<file path="config.mk">
export PLATFORM = ihp-sg13g2
export DESIGN_NAME = vga_sync_monitor
export DESIGN_NICKNAME = d
export VERILOG_FILES = /design/src/rtl/vga_sync_monitor.sv
export SDC_FILE = /design/constraint.sdc
export NUM_CORES = 1
export LEC_CHECK = 0
export ABC_AREA = 1
export ABC_CLOCK_PERIOD_IN_PS = 2470
export BUFFER_PORTS_ARGS = -buffer_cell sg13g2_buf_4
export CORE_ASPECT_RATIO = 0.9
export CORE_UTILIZATION = 35
export DETAILED_ROUTE_END_ITERATION = 8
export GPL_TIMING_DRIVEN = 0
export PLACE_DENSITY = 0.61
export RECOVER_POWER = 50
export SLEW_MARGIN = 20
export SYNTH_ARGS = -nofsm -noshare
export SYNTH_HDL_FRONTEND = slang
export SYNTH_SLANG_ARGS = --single-unit
</file>
<file path="constraint.sdc">
create_clock -name MAX10_CLK1_50 -period 2.47 [get_ports MAX10_CLK1_50]
set_input_delay 0.1235 -clock MAX10_CLK1_50 [delete_from_list [all_inputs] [get_ports MAX10_CLK1_50]]
set_output_delay 0.1235 -clock MAX10_CLK1_50 [all_outputs]
set_load 0.005 [all_outputs]
</file>
<file path="src/rtl/vga_sync_monitor.sv">
// vga_sync_monitor: receive-side checker for the DE10-Lite 800x600 VGA output.
// Recovers pixel position from looped-back sync pins, measures line/frame
// timing, declares lock and counts active pixels that differ from EXP_RGB.
module vga_sync_monitor #(
   parameter int unsigned H_TOTAL     = 1040,
   parameter int unsigned H_PULSE     = 120,
   parameter int unsigned H_BACK      = 64,
   parameter int unsigned H_ACTIVE    = 800,
   parameter int unsigned V_TOTAL     = 666,
   parameter int unsigned V_PULSE     = 6,
   parameter int unsigned V_BACK      = 23,
   parameter int unsigned V_ACTIVE    = 600,
   parameter logic        HS_POL      = 1'b1,
   parameter logic        VS_POL      = 1'b1,
   parameter logic [11:0] EXP_RGB     = 12'hF00,
   parameter int unsigned LOCK_FRAMES = 2
) (
   input  logic        MAX10_CLK1_50,
   input  logic        reset_n,
   input  logic        vga_hs,
   input  logic        vga_vs,
   input  logic [3:0]  vga_r,
   input  logic [3:0]  vga_g,
   input  logic [3:0]  vga_b,
   output logic        locked,
   output logic [10:0] pix_x,
   output logic [9:0]  pix_y,
   output logic        pix_de,
   output logic [11:0] pix_rgb,
   output logic [10:0] line_period,
   output logic [10:0] hs_width,
   output logic [9:0]  frame_lines,
   output logic [15:0] frame_err_count,
   output logic        frame_done
);

   localparam int unsigned HW  = 11;
   localparam int unsigned VW  = 10;
   localparam int unsigned EW  = 16;
   localparam int unsigned SW  = 14;
   localparam int unsigned VPW = 4;
   localparam int unsigned MW  = 4;

   localparam logic [HW-1:0]  H_MAX       = '1;
   localparam logic [VW-1:0]  V_MAX       = '1;
   localparam logic [EW-1:0]  E_MAX       = '1;
   localparam logic [VPW-1:0] VP_MAX      = '1;
   localparam logic [HW-1:0]  H_ACT_START = HW'(H_PULSE + H_BACK);
   localparam logic [HW-1:0]  H_ACT_END   = HW'(H_PULSE + H_BACK + H_ACTIVE - 1);
   localparam logic [VW-1:0]  V_ACT_START = VW'(V_PULSE + V_BACK);
   localparam logic [VW-1:0]  V_ACT_END   = VW'(V_PULSE + V_BACK + V_ACTIVE - 1);
   localparam logic [HW-1:0]  H_TOTAL_W   = HW'(H_TOTAL);
   localparam logic [HW-1:0]  H_PULSE_W   = HW'(H_PULSE);
   localparam logic [VW-1:0]  V_TOTAL_W   = VW'(V_TOTAL);
   localparam logic [VPW-1:0] V_PULSE_W   = VPW'(V_PULSE);
   localparam logic [MW-1:0]  LOCK_N      = MW'(LOCK_FRAMES);
   localparam logic [SW-1:0]  SYNC_IDLE   = {~HS_POL, ~VS_POL, 12'h000};

   typedef enum logic [1:0] {
      SEARCH = 2'd0,
      CHECK  = 2'd1,
      LOCKED = 2'd2
   } state_t;

   // synchroniser and edge-register stages
   logic [SW-1:0]  sync1;
   logic [SW-1:0]  sync2;
   logic           hs_q;
   logic           vs_q;

   // position counters and measurement state
   logic [HW-1:0]  hcnt;
   logic [VW-1:0]  vcnt;
   logic           seen_hs;
   logic [VPW-1:0] vs_lines;
   logic           mismatch;
   logic [EW-1:0]  err_work;

   state_t         state;
   logic [MW-1:0]  match_cnt;

   // combinational next-state / event terms
   logic           hs_now;
   logic           vs_now;
   logic           hs_lead;
   logic           hs_trail;
   logic           vs_lead;
   logic           vs_trail;
   logic [11:0]    rgb_s;
   logic [HW-1:0]  hcnt_inc;
   logic [HW-1:0]  hcnt_nxt;
   logic [VW-1:0]  vcnt_nxt;
   logic [VW-1:0]  fl_meas;
   logic [VPW-1:0] vs_lines_nxt;
   logic           de_nxt;
   logic           lp_bad;
   logic           hw_bad;
   logic           vsw_bad;
   logic           hs_lost;
   logic           frame_ok;
   logic           mismatch_nxt;

   // edge detection, counter next values and per-cycle timing checks
   always_comb begin
      hs_now       = (sync2[13] == HS_POL);
      vs_now       = (sync2[12] == VS_POL);
      hs_lead      = hs_now & ~hs_q;
      hs_trail     = ~hs_now & hs_q;
      vs_lead      = vs_now & ~vs_q;
      vs_trail     = ~vs_now & vs_q;
      rgb_s        = sync2[11:0];
      hcnt_inc     = hcnt + HW'(1);
      hcnt_nxt     = hcnt;
      vcnt_nxt     = vcnt;
      vs_lines_nxt = vs_lines;

      if (hs_lead) begin
         hcnt_nxt = '0;
      end else if (hcnt != H_MAX) begin
         hcnt_nxt = hcnt_inc;
      end

      // a VS leading edge wins over a coincident HS edge
      if (vs_lead) begin
         vcnt_nxt = '0;
      end else if (hs_lead && (vcnt != V_MAX)) begin
         vcnt_nxt = vcnt + VW'(1);
      end

      fl_meas = hs_lead ? (vcnt + VW'(1)) : vcnt;

      // VS pulse length in HS edges, counting the edge that opens the pulse
      if (vs_lead) begin
         vs_lines_nxt = hs_lead ? VPW'(1) : VPW'(0);
      end else if (vs_now && hs_lead && (vs_lines != VP_MAX)) begin
         vs_lines_nxt = vs_lines + VPW'(1);
      end

      de_nxt = (hcnt_nxt >= H_ACT_START) && (hcnt_nxt <= H_ACT_END) &&
               (vcnt_nxt >= V_ACT_START) && (vcnt_nxt <= V_ACT_END);

      lp_bad   = hs_lead && seen_hs && (hcnt_inc != H_TOTAL_W);
      hw_bad   = hs_trail && (hcnt_inc != H_PULSE_W);
      vsw_bad  = vs_trail && (vs_lines != V_PULSE_W);
      hs_lost  = (hcnt == H_MAX);

      frame_ok = (fl_meas == V_TOTAL_W) &&
                 !(mismatch || lp_bad || hw_bad || vsw_bad || hs_lost);

      if (vs_lead) begin
         mismatch_nxt = 1'b0;
      end else begin
         mismatch_nxt = mismatch || lp_bad || hw_bad || vsw_bad || hs_lost;
      end
   end

   // two-flop synchroniser followed by the edge register
   always_ff @(posedge MAX10_CLK1_50) begin
      if (!reset_n) begin
         sync1 <= SYNC_IDLE;
         sync2 <= SYNC_IDLE;
         hs_q  <= 1'b0;
         vs_q  <= 1'b0;
      end else begin
         sync1 <= {vga_hs, vga_vs, vga_r, vga_g, vga_b};
         sync2 <= sync1;
         hs_q  <= hs_now;
         vs_q  <= vs_now;
      end
   end

   // position counters and line measurements
   always_ff @(posedge MAX10_CLK1_50) begin
      if (!reset_n) begin
         hcnt        <= '0;
         vcnt        <= '0;
         seen_hs     <= 1'b0;
         line_period <= '0;
         hs_width    <= '0;
         vs_lines    <= '0;
         mismatch    <= 1'b0;
      end else begin
         hcnt     <= hcnt_nxt;
         vcnt     <= vcnt_nxt;
         vs_lines <= vs_lines_nxt;
         mismatch <= mismatch_nxt;
         if (hs_lead) begin
            seen_hs <= 1'b1;
            if (seen_hs) begin
               line_period <= hcnt_inc;
            end
         end
         if (hs_trail) begin
            hs_width <= hcnt_inc;
         end
      end
   end

   // aligned pixel outputs
   always_ff @(posedge MAX10_CLK1_50) begin
      if (!reset_n) begin
         pix_de  <= 1'b0;
         pix_x   <= '0;
         pix_y   <= '0;
         pix_rgb <= '0;
      end else begin
         pix_de  <= de_nxt;
         pix_x   <= de_nxt ? (hcnt_nxt - H_ACT_START) : '0;
         pix_y   <= de_nxt ? (vcnt_nxt - V_ACT_START) : '0;
         pix_rgb <= rgb_s;
      end
   end

   // per-frame results and saturating colour error count
   always_ff @(posedge MAX10_CLK1_50) begin
      if (!reset_n) begin
         frame_done      <= 1'b0;
         frame_lines     <= '0;
         frame_err_count <= '0;
         err_work        <= '0;
      end else begin
         frame_done <= vs_lead;
         if (vs_lead) begin
            frame_lines     <= fl_meas;
            frame_err_count <= err_work;
            err_work        <= '0;
         end else if (de_nxt && (rgb_s != EXP_RGB) && (err_work != E_MAX)) begin
            err_work <= err_work + EW'(1);
         end
      end
   end

   // lock FSM: first VS edge, then LOCK_FRAMES matching frames
   always_ff @(posedge MAX10_CLK1_50) begin
      if (!reset_n) begin
         state     <= SEARCH;
         match_cnt <= '0;
         locked    <= 1'b0;
      end else begin
         case (state)
            SEARCH: begin
               locked <= 1'b0;
               if (vs_lead) begin
                  state     <= CHECK;
                  match_cnt <= '0;
               end
            end
            CHECK: begin
               locked <= 1'b0;
               if (vs_lead) begin
                  if (frame_ok) begin
                     match_cnt <= match_cnt + MW'(1);
                     if ((match_cnt + MW'(1)) >= LOCK_N) begin
                        state  <= LOCKED;
                        locked <= 1'b1;
                     end
                  end else begin
                     state <= SEARCH;
                  end
               end
            end
            LOCKED: begin
               if (lp_bad || hw_bad || hs_lost || (vs_lead && !frame_ok)) begin
                  state  <= SEARCH;
                  locked <= 1'b0;
               end else begin
                  locked <= 1'b1;
               end
            end
            default: begin
               state  <= SEARCH;
               locked <= 1'b0;
            end
         endcase
      end
   end

endmodule

</file>
; Yosys cells after proc, flatten, opt, wreduce, memory -nomap -nowiden
; Cells that the tools add are included.
[word_totals]
register_bits = 163
output_inout_bits = 84
elab_cells = 114
[op_classes]
addsub = 7
order_cmp = 5
n_eq_ne = 17
muxes = 23
bitwise_logic = 9
n_reduce_logical = 31
[op_table]
columns = cell, count
row1 = $mux W10, 3
row2 = $mux W11, 2
row3 = $ne A11 B11 Y1 const B, 2
row4 = $mux W4, 5
row5 = $add A16 B1 Y16 const B, 1
row6 = $ne A16 B16 Y1 const B, 1
row7 = $logic_and A1 B1 Y1, 14
row8 = $ne A12 B12 Y1 const B, 1
row9 = $add A11 B1 Y11 const B, 1
row10 = $eq A11 B11 Y1 const B, 1
row11 = $ge A11 B8 Y1 const B, 1
row12 = $le A11 B10 Y1 const B, 1
row13 = $ne A11 B7 Y1 const B, 1
row14 = $sub A11 B8 Y11 const B, 1
row15 = $add A10 B1 Y10 const B, 1
row16 = $eq A10 B10 Y1 const B, 1
row17 = $ge A10 B5 Y1 const B, 1
row18 = $le A10 B10 Y1 const B, 1
row19 = $mux W2, 5
row20 = $ne A10 B10 Y1 const B, 1
row21 = $sub A10 B5 Y10 const B, 1
row22 = $add A4 B1 Y4 const B, 2
row23 = $ne A2 B2 Y1 const B, 4
row24 = $pmux W4 S2, 1
row25 = other kinds (18), 39

; Longest topological paths before layout
; Gate-level depths: netlist (run 1).
[depth]
word_depth = 15
ltp_mapped = 22
depth_no_buf = 21

; Worst setup path before layout (run 1)
; Ideal clock, no wire load.
[synth_timing]
kind = reg-to-reg
start = reg hcnt[0]
end = reg err_work[12]
setup_ns = 0.121
arrival_ns = 1.792
t_required_ns = 2.349
slack_ns = 0.558
path_stages_with_launch = 22
period_less_slack_ns = 1.912
path_cell_list = dfrbpq_1 nand2_2 nor3_2 nand3_1 nor2_2 nand2_2 nor2_2 nand3_1 buf_4 inv_2 nor2_1 nor2_2 nand2_2 nand2_1 nand2_2 nand3_1 nand2_1 nor2_2 buf_2 nand3_1 nand2_1 nor2b_1
[synth_between]
elab_chain_cells = 9
elab_cells_between_ends = 11
cone_classes = add/sub: 1 / order compare: 2 / eq/ne: 1 / mux: 2 / reduce/logical: 5
[synth_lines]
columns = element, line
row1 = "start, declared", 72  ; logic [HW-1:0] hcnt;
row2 = "start signal, assigned", 183  ; hcnt <= hcnt_nxt;
row3 = $add A11 B1 Y11 / $ne A11 B11 Y1 (equally long branches), "112, 119"
row4 = $mux W11 *, 119  ; end else if (hcnt != H_MAX) begin
row5 = $mux W11 *, 117  ; if (hs_lead) begin
row6 = $ge A11 B8 Y1 / $le A11 B10 Y1 (equally long branches), 139  ; de_nxt = (hcnt_nxt >= H_ACT_START) && (hcnt_nxt <= H_ACT_END) &&
row7 = $logic_and A1 B1 Y1 * (2 in series), 139
row8 = $logic_and A1 B1 Y1 *, 140  ; (vcnt_nxt >= V_ACT_START) && (vcnt_nxt <= V_ACT_END);
row9 = $logic_and A1 B1 Y1 * (2 in series), 227  ; end else if (de_nxt && (rgb_s != EXP_RGB) && (err_work != E_MAX)) begin
row10 = "end signal, assigned", 228  ; err_work <= err_work + EW'(1);
row11 = "end, declared", 77  ; logic [EW-1:0] err_work;
; Every way passes the cells marked *; elsewhere a longest branch is shown, timed or not.
; A chain may end at the register's enable or synchronous reset.

; Worst setup path after layout (run 1)
[layout_timing]
start = reg vcnt[1]
end = reg err_work[11]
[layout_between]
elab_chain_cells = 9
elab_cells_between_ends = 11
cone_classes = add/sub: 1 / order compare: 2 / eq/ne: 1 / mux: 2 / reduce/logical: 5
[layout_lines]
columns = element, line
row1 = "start, declared", 73  ; logic [VW-1:0] vcnt;
row2 = "start signal, assigned", 184  ; vcnt <= vcnt_nxt;
row3 = "parallel branches: the longest is 2 deep, another holds $add A10 B1 Y10", --
row4 = $mux W10 *, 126  ; end else if (hs_lead && (vcnt != V_MAX)) begin
row5 = $mux W10 *, 124  ; if (vs_lead) begin
row6 = $ge A10 B5 Y1, 140
row7 = $logic_and A1 B1 Y1, 139
row8 = $logic_and A1 B1 Y1 *, 140
row9 = $logic_and A1 B1 Y1 * (2 in series), 227
; Mark *: on every way between the ends.

==> results of run 1 <==
==> cell families after synthesis <==
group	count (synthesis)	share of synthesized area [%]
buffers and inverters	153	7.01
XOR/XNOR	16	1.76
other	2	0.110
AND/OR/NAND/NOR	347	21.5
flip-flops	163	60.5
AO/OA/AOI/OAI	131	9.17
==> what timing repair did <==
item                       in CTS  in global routing
hold buffers                   15                  0
setup buffers                   9                 34
setup endpoints to repair      30                 43
pin swaps                       5                 14
hold endpoints to repair       15                  0
gates resized for setup         5                 35
==> area by class of cell <==
| class | count | area (um^2) |
|---|---|---|
| Sequential cell | 163 | 7990 |
| Timing Repair Buffer | 185 | 2190 |
| Inverter | 122 | 682 |
| Buffer | 31 | 261 |
| Clock buffer | 49 | 1500 |
| Multi-Input combinational cell | 494 | 4350 |
| Tie cell | 164 | 1190 |
| Fill cell | 2186 | 18800 |
| Clock inverter | 3 | 16.3 |
==> per-stage QoR <==
step,area [um^2],std cells,hold slack [ns],TNS [ns]
2_1_floorplan,14400,974,0.207,0
4_1_cts,17900,1177,0.245,0
3_3_place_gp,15800,1072,0.245,0
5_1_grt,18200,1211,0.245,-4.29
3_5_place_dp,16000,1101,0.244,-2.05
6_report,18200,1211,0.250,0
==> critical path: stages (launching register included) <==
cell and delay [ns]:
dfrbpq_2 0.19, nand2_2 0.08, nor3_2 0.16, nand3_1 0.15, nor2b_2 0.09, nand3_1 0.11
buf_4 0.11, nand2_2 0.09, buf_1 0.10, a21o_1 0.13, buf_1 0.10, buf_1 0.08
nand4_1 0.18, nand3_1 0.15, nor2b_2 0.06, nand2b_2 0.06, buf_4 0.11, buf_4 0.11
nand3_1 0.10, nand2_1 0.05, nor2b_1 0.09
==> layout by cell type, fill, tap and decap left out, types with 6 or more instances in the layout <==
master / netlist / final
buf_2: 5 / 6
nand2_2: 12 / 22
nand2b_1: 7 / 7
nand4_1: 9 / 9
inv_1: 119 / 119
buf_4: 3 / 23
buf_8: 0 / 33
nor2_1: 69 / 68
nor2b_1: 15 / 15
buf_16: 0 / 16
tiehi: 1 / 163
nor2_2: 6 / 7
nand2_1: 166 / 156
dlygate4sd3_1: 0 / 15
xnor2_1: 10 / 10
buf_1: 23 / 94
dfrbpq_1: 163 / 158
xor2_1: 6 / 6
o21ai_1: 62 / 62
dlygate4sd2_1: 0 / 78
nor3_1: 14 / 12
a21oi_1: 63 / 59
nand3_1: 29 / 29
==> per-layer routing <==
metal   part of all wire (%)  wire length, um  vias to the layer above
Metal1                     -                -                     3335
Metal2                    54            13500                     2519
Metal3                    44            11200                       90
Metal4                   2.0              498                        0
Metal5                     0                0                        -
==> flip-flops by register name, indices dropped and copies added (netlist names), 4 cells and up <==
register and cells:
err_work 16, frame_err_count 16, sync1 14, sync2 14, pix_rgb 12, hcnt 11
hs_width 11, line_period 11, pix_x 11, frame_lines 10, pix_y 10, vcnt 10
match_cnt 4, vs_lines 4
==> report_power, final <==
| part | internal (uW) | total, uW | switching [uW] |
|---|---|---|---|
| logic | 67.9 | 179 | 111 |
| clock network | 1920 | 2770 | 850 |
| registers | 3630 | 3640 | 13.6 |
| total | 5620 | 6600 | 975 |
==> worst min-delay path by stage <==
stage                      to  slack [ns]  cells after the start
floorplan            sync1[0]        0.21                      2
detailed placement   sync2[9]        0.24                      2
finish              sync2[10]        0.25                      2
global route         sync1[7]        0.24                      4
global placement    sync2[10]        0.24                      2
CTS                  sync1[6]        0.25                      4
==> run metrics, run 1 <==
Hold Path Class=reg2reg; hold_sp=sync1[10]; MaxCap Viol Count=0; tap cell count=0; antenna violations before repair=0; total power=6600 uW; failing checks=fanout limit; count leader, synth=nand2_1; Initial DRC Count=296; Worst-Margin Slew=0.319 ns; crit path to=err_work[11]; top cell type by total area after synthesis=dfrbpq_1; Hold Vio Cnt, Final=0; Sink Count=163; peak fanout along the critical path=8; Routed WL=25300 um; CP endpoint kind=register; Crit Path Category=reg2reg; critical path startpoint category=register; Detailed Routing Iterations Pass 1=4; Num CTS Buffers=49; fin crit share=98.3%; Critical Path RT=2.71 ns; GRT Metal4 Usage=0%; Metal3 usage=10.7%; final period demand of the worst path=2.43 ns; Top Usage Layer GRT=Metal2; first-pass GRT wire length=38200 um; top cells by area, synth=dfrbpq_1 60%, nand2_1 9.1%, inv_1 4.9%, a21oi_1 4.3%, o21ai_1 4.3%; r2r endpoint=err_work[11]; Slew headroom=87.3%; r2r setup slk=0.04 ns; post-detailed-route wirelength per cell=20.9 um; Main synth FF type=dfrbpq_1; vias in the first global route=5883; Final nets=1226; share of cells above drive strength 1=10.7%; RSZ-0062 raised after global routing=true; R2R Path Start=vcnt[1]; IO Pins=100; Reg2Reg Depth=20; largest net degree at the start of global routing=17; ant diodes=0; Final setup viols=0; via count=5944; Syn Inst Count=812; core area=37000 um^2; Root Driver=buf_8; clk slew on worst S/H paths=0.03 ns; CP Data Arrival Time=2.67 ns; gr usage total=6.35%; H-tree depth=5; Die W=240 um; CTS max path bufs=3; Max Fclk=0.412 GHz; post-synth cell types=33; CTS tree=done; mapped cell area=13200 um^2; hpwl dp=19100 um; Max Slew Vio Count=0; Final ANT Viol Nets=0; gpl congestion=0.490; starting density of the core=35.7%; maximum vdd drop=0.00428 V; Ys Warns=1; dpl ws=-0.176 ns; die area=52600 um^2; status=finished with violations; top cells by count, synth=166 x nand2_1, 163 x dfrbpq_1, 119 x inv_1, 69 x nor2_1, 63 x a21oi_1; FF+latch count, synth=163; Synth-to-Final Area Change=37.8%; skew final=0.00790 ns; part of the Yosys area used for sequential elements=60.5%; Power Density=363 nW/um^2; Die Span Y=219 um; syn_area_per_cell=16.3 um^2; row count=48; Leak Pwr=1.27 uW; CP Launch Point=vcnt[1]; vias per cell=4.91; DRC violations left=0; I/O Buffers=98; gr ovfl total=0; fin worst setup slack=0.0428 ns; share of the synthesized area in the top cell type=60.5%; max-fanout violation count=1; Metal2 usage=15.2%; clock latency on the worst-skew pair=0.37 ns; final core utilization=49.1%
No activity file was read; power rests on OpenSTA's default activity.
==> run 2: changes to the inputs <==
--- a/config.mk
+++ b/config.mk
@@ -6,7 +6,7 @@
 export NUM_CORES = 1
 export LEC_CHECK = 0
 export ABC_AREA = 1
-export ABC_CLOCK_PERIOD_IN_PS = 2470
+export ABC_CLOCK_PERIOD_IN_PS = 2600
 export BUFFER_PORTS_ARGS = -buffer_cell sg13g2_buf_4
 export CORE_ASPECT_RATIO = 0.9
 export CORE_UTILIZATION = 35
==> constraint.sdc (replaced) <==
create_clock -name MAX10_CLK1_50 -period 2.6 [get_ports MAX10_CLK1_50]
set_input_delay 0.13 -clock MAX10_CLK1_50 [delete_from_list [all_inputs] [get_ports MAX10_CLK1_50]]
set_output_delay 0.13 -clock MAX10_CLK1_50 [all_outputs]
set_load 0.005 [all_outputs]
==> run 2 against run 1 <==
  * The flow still finishes with violations (fanout limit)
  * Fmax fell by 0.77%
  * Global-route usage barely moved
  * Die area did not move
  * Total power fell by 4.9%
  * Via count fell by 2.1%
  * Critical path depth rose by 1
  * First-iteration DRC count rose by 9.5%
  * Combinational power fell by 7%
  * Critical path type unchanged
  * Largest power group unchanged
==> run metrics, run 2 (same netlist as run 1, synthesis figures left out) <==
Reg power frac=55.2% (about the same); fin worst setup slack=0.154 ns (+0.111 ns); Metal4 wire length=345 um (-31%); peak fanout along the critical path=8 (unchanged); skew final=0.00795 ns (+0.0000508 ns); antenna violations before repair=0 (unchanged); IO Pins=100 (unchanged); commonest non-fill, non-tap cells in the layout=164 x nand2_1, 163 x tiehi, 160 x dfrbpq_1; Detailed Routing Iterations Pass 1=4 (unchanged); tap cell count=0 (unchanged); gr ovfl total=0 (unchanged); largest registers=err_work x16, frame_err_count x16; CP endpoint kind=register; clock latency on the worst-skew pair=0.37 ns (about the same); dpl ws=-0.0464 ns (+0.130 ns); switching share of power=14.9% (+0.064 points); critical path startpoint category=register; post-detailed-route wirelength per cell=20.8 um (-0.27%); Fin Setup TNS=0 ns (unchanged); H-tree depth=5 (unchanged); Fillers=2190 (+0.18%); first-pass GRT wire length=37900 um (-0.73%); starting density of the core=35.7% (unchanged); Num CTS Buffers=49 (unchanged); Root Driver=buf_8; CTS max path bufs=3 (unchanged); Sink Count=163 (unchanged); vias per cell=4.91 (+0.13%); largest net degree at the start of global routing=17 (unchanged); most common cell after layout, fill and taps aside=nand2_1; Comb pwr share=2.7% (about the same); via count=5819 (-2.1%); Metal3 Routed Length=11100 um (-1.2%); clk slew on worst S/H paths=0.03 ns (about the same); Int Pwr=5340 uW (-5.0%); Hold Path Class=reg2reg; core area=37000 um^2 (unchanged); Max Fclk=0.409 GHz (-0.77%); gr usage total=6.30% (-0.044 points); wire length on Metal2=13200 um (-2.6%); gpl congestion=0.490 (unchanged); DRC violations left=0 (unchanged); Final nets=1199 (-2.2%); Max Slew Vio Count=0 (unchanged); NetSw=931 uW (-4.5%); Final ANT Viol Nets=0 (unchanged); Slew headroom=87.5% (+0.27 points); CP Data Arrival Time=2.69 ns (+0.02 ns); maximum vdd drop=0.00392 V (-8.4%); dpl cells=1101 (unchanged); post-route non-filler standard cell count=1184 (-2.2%); die area=52600 um^2 (unchanged); row count=48 (unchanged); share of cells above drive strength 1=9.54% (-1.2 points); Final setup viols=0 (unchanged); hpwl dp=19100 um (unchanged); status=finished with violations; Die W=240 um (unchanged); Initial DRC Count=324 (+9.5%); ant diodes=0 (unchanged); max-fanout violation count=1 (unchanged); Worst-Margin Slew=0.313 ns (-0.00673 ns); Synth-to-Final Area Change=35.8%; I/O Buffers=98 (unchanged); RSZ-0062 raised after global routing=true; Clk network pwr share=42.1% (about the same); Leak Pwr=1.28 uW (+1.2%); Hold Vio Cnt, Final=0 (unchanged); vias in the first global route=5851 (-0.54%); failing checks=fanout limit; Routed WL=24600 um (-2.5%); Critical Path RT=2.85 ns (+0.14 ns); final period demand of the worst path=2.45 ns (+0.0187 ns); Crit Path Category=reg2reg; fin crit share=94.1% (-4.2 points); CTS tree=done; MaxCap Viol Count=0 (unchanged); Power Density=350 nW/um^2 (-3.6%); total power=6270 uW (-4.9%); Die Span Y=219 um (unchanged)
-- run 2: stage by stage --
step	hold slack [ns]	utilization, %	instance area (um^2)
4_1_cts	0.249	48.1	17800
5_1_grt	0.250	48.4	17900
2_1_floorplan	0.213	-	14400
6_report	0.250	48.4	17900
3_3_place_gp	0.245	42.7	15800
3_5_place_dp	0.244	43.3	16000
-- run 2: critical path: stages (launching register included) --
cell and delay [ns]:
dfrbpq_2 0.21, nand2_2 0.09, nor3_2 0.17, nand3_1 0.19
nor2b_2 0.10, nand3_1 0.09, buf_4 0.11, nand2_2 0.10
nand2_1 0.08, nand2_1 0.05, nand2_2 0.07, nand2_2 0.07
nand4_1 0.19, nand3_1 0.10, buf_4 0.12, nor2b_2 0.04
nand2b_2 0.06, buf_4 0.10, buf_2 0.12, nand3_1 0.12
nand2_1 0.05, nor2b_1 0.09
-- run 2: power by group through the flow --
stage	Sequential, uW	Combinational (uW)	Clock (uW)
5_1_grt	3460	191	2790
2_1_floorplan	3480	91.0	0
3_3_place_gp	3490	144	0
6_report	3460	167	2640
3_5_place_dp	3490	153	0
4_1_cts	3460	168	2680
-- run 2: final cells by class --
class / instances / area [um^2] / area share (%)
Timing Repair Buffer: 158 / 2000 / 11.1
Multi-Input combinational cell: 494 / 4290 / 24.0
Inverter: 122 / 673 / 3.76
Buffer: 31 / 261 / 1.46
Sequential cell: 163 / 7990 / 44.6
Tie cell: 164 / 1190 / 6.64
Clock buffer: 49 / 1500 / 8.39
Clock inverter: 3 / 16.3 / 0.0911
-- run 2: worst paths after layout --
kind / start / slack [ns] / end / cells past startpoint
max reg2reg: vcnt[1] / 0.15 / err_work[11] / 21
min: sync1[10] / 0.25 / sync2[10] / 2
max: vcnt[1] / 0.15 / err_work[11] / 21
min reg2reg: sync1[10] / 0.25 / sync2[10] / 2
-- run 2: metal layers --
layer | track usage, % | vias up | share of wire (%)
Metal1 | - | 3284 | -
Metal2 | 15.0 | 2457 | 54
Metal3 | 10.6 | 76 | 45
Metal4 | 0 | 2 | 1.4
Metal5 | 0 | - | 0.012
-- run 2: repair_timing --
action	CTS	global route
pin swaps	1	10
endpoints found under the setup margin	2	43
hold endpoints to repair	15	0
hold buffers	15	0
gates cloned	0	0
setup buffers	2	14
gates resized for setup	1	16
==> run 3: changes to the inputs <==
--- a/config.mk
+++ b/config.mk
@@ -9,6 +9,7 @@
 export ABC_CLOCK_PERIOD_IN_PS = 2600
 export BUFFER_PORTS_ARGS = -buffer_cell sg13g2_buf_4
 export CORE_ASPECT_RATIO = 0.9
+export CORE_MARGIN = 25
 export CORE_UTILIZATION = 35
 export DETAILED_ROUTE_END_ITERATION = 8
 export GPL_TIMING_DRIVEN = 0
==> run 3 against run 2 <==
  * Total power hardly changed
  * Die area is 14% higher
  * Clock power hardly changed
  * Highest routed layer is now Metal4
  * Sequential power hardly changed
  * First-iteration DRC count is 14% lower
  * Design area is 0.60% lower
  * The flow still finishes with violations (fanout limit)
  * Fmax is 2.9% higher
==> run metrics, run 3 (same netlist as run 1, synthesis figures left out) <==
Max Slew Vio Count=0 (unchanged); r2r setup slk=0.22 ns (+0.07 ns); Critical Path RT=2.84 ns (about the same); post-detailed-route wirelength per cell=21.9 um (+5.4%); H-tree depth=5 (unchanged); CTS tree=done; ant diodes=0 (unchanged); Crit Path Category=reg2reg; Fillers=2188 (-0.091%); fin worst setup slack=0.222 ns (+0.0681 ns); Leak Pwr=1.29 uW (+0.26%); vias in the first global route=6006 (+2.6%); Final ANT Viol Nets=0 (unchanged); CP endpoint kind=register; fin crit share=91.5% (-2.6 points); final period demand of the worst path=2.38 ns (-0.0681 ns); core area=37000 um^2 (unchanged); share of cells above drive strength 1=9.42% (-0.12 points); I/O Buffers=98 (unchanged); Worst-Margin Slew=0.325 ns (+0.0124 ns); clock latency on the worst-skew pair=0.38 ns (about the same); slowest CP cell=dfrbpq_2; CP Data Arrival Time=2.62 ns (-0.07 ns); most common cell after layout, fill and taps aside=nand2_1; CTS max path bufs=3 (unchanged); gr ovfl total=0 (unchanged); Root Driver=buf_8; failing checks=fanout limit; dpl cells=1101 (unchanged); starting density of the core=35.7% (unchanged); Die W=255 um (+6.3%); Buf/Inv on CP=5 (+1); Num CTS Buffers=49 (unchanged); first-pass GRT wire length=40100 um (+5.9%); largest registers=err_work x16, frame_err_count x16; Sink Count=163 (unchanged); crit-path leading delay family=simple AND/OR/NAND/NOR gates; row count=48 (unchanged); Hold Vio Cnt, Final=0 (unchanged); largest net degree at the start of global routing=17 (unchanged); Hold Path Class=reg2reg; Final nets=1204 (+0.42%); Reg2Reg Depth=22 (+4.8%); crit-path max cell delay=0.20 ns (about the same); via count=5884 (+1.1%); peak fanout along the critical path=8 (unchanged); Worst Hold Depth=2 (unchanged); Power Density=352 nW/um^2 (+0.63%); final core utilization=48.1% (-0.29 points); max-fanout violation count=1 (unchanged); antenna violations before repair=0 (unchanged); skew final=0.0171 ns (+0.00919 ns); IO Pins=100 (unchanged); gpl congestion=0.499 (+1.8%); critical path depth=22 (+4.8%); Final setup viols=0 (unchanged); tap cell count=0 (unchanged); MaxCap Viol Count=0 (unchanged); dpl ws=-0.0359 ns (+0.0105 ns); post-route non-filler standard cell count=1189 (+0.42%); commonest non-fill, non-tap cells in the layout=165 x nand2_1, 163 x tiehi, 160 x dfrbpq_1; Die Span Y=234 um (+6.8%); Detailed Routing Iterations Pass 1=4 (unchanged); placed cell area=16000 um^2 (unchanged); Hold Slack=0.247 ns (-0.00290 ns); Slew headroom=87.0% (-0.50 points); Max Fclk=0.421 GHz (+2.9%); hpwl dp=20400 um (+6.7%); vias per cell=4.95 (+0.69%); Routed WL=26100 um (+5.9%); maximum vdd drop=0.00787 V (+100%); Synth-to-Final Area Change=35.0%; post-route design area=17800 um^2 (-0.60%); clk slew on worst S/H paths=0.03 ns (about the same); critical path startpoint category=register; critical-path cell list=nand2_2 -> nor3_2 -> nand3_1 -> nor2b_2 -> nand3_1 -> buf_4 -> nand2_2 -> nand2_1 -> nand2_1 -> nand2_2 -> nand2_2 -> nand4_1 -> nand3_1 -> buf_4 -> nor2b_2 -> nand2b_2 -> buf_4 -> buf_2 -> nand3_1 -> buf_1 -> nand2_1 -> a21oi_2; Initial DRC Count=280 (-14%); status=finished with violations; die area=59700 um^2 (+14%); DRC violations left=0 (unchanged); gr usage total=5.89% (-0.41 points)
run 3: changes by cell type in the layout (fill, tap and decap cells not counted), sizes merged:
cell,delta
buf,+23
dlygate4sd2,-18
run 3: stage by stage:
| stage | total power (uW) | TNS [ns] |
|---|---|---|
| 2_1_floorplan | 3570 | 0 |
| 3_3_place_gp | 3630 | 0 |
| 3_5_place_dp | 3640 | -0.0359 |
| 4_1_cts | 6320 | 0 |
| 5_1_grt | 6460 | -0.190 |
| 6_report | 6270 | 0 |
run 3: area by class of cell:
class / count / area [um^2] / area share (%)
plain buffers: 31 / 261 / 1.47
clock buffers: 49 / 1500 / 8.44
clock inverters: 3 / 16.3 / 0.0916
inverters: 122 / 673 / 3.78
multi-input cells: 494 / 4300 / 24.1
flip-flops and latches: 163 / 7990 / 44.8
tie cells: 164 / 1190 / 6.68
repair buffers: 163 / 1890 / 10.6
run 3: power by group:
group	total, uW	internal [uW]	switching (uW)
clock	2640	1830	815
sequential	3460	3450	12.3
combinational	168	60.6	107
total	6270	5330	935
run 3: timing repair:
item | 4_1_cts | 5_1_grt
endpoints found under the setup margin | 5 | 41
resized for setup | 0 | 17
pin swaps | 2 | 11
setup buffers | 2 | 19
hold buffers | 15 | 0
endpoints found under the hold margin | 15 | 0
run 3: worst paths after layout:
check | from | to
setup / recovery | vcnt[0] | err_work[10]
hold / removal | sync1[6] | sync2[6]
setup reg to reg | vcnt[0] | err_work[10]
hold reg to reg | sync1[6] | sync2[6]
run 3: metal layers:
metal / vias up / wire length [um] / global-route usage, %
Metal1: 3276 / - / -
Metal2: 2538 / 14100 / 14.3
Metal3: 70 / 11600 / 9.72
Metal4: 0 / 367 / 0.0365
Metal5: - / 0 / 0
run 3: worst min-delay path, stage by stage, from the launching register on:
cell and delay, ns:
dfrbpq_1 0.16, nand2_1 0.03, inv_1 0.02
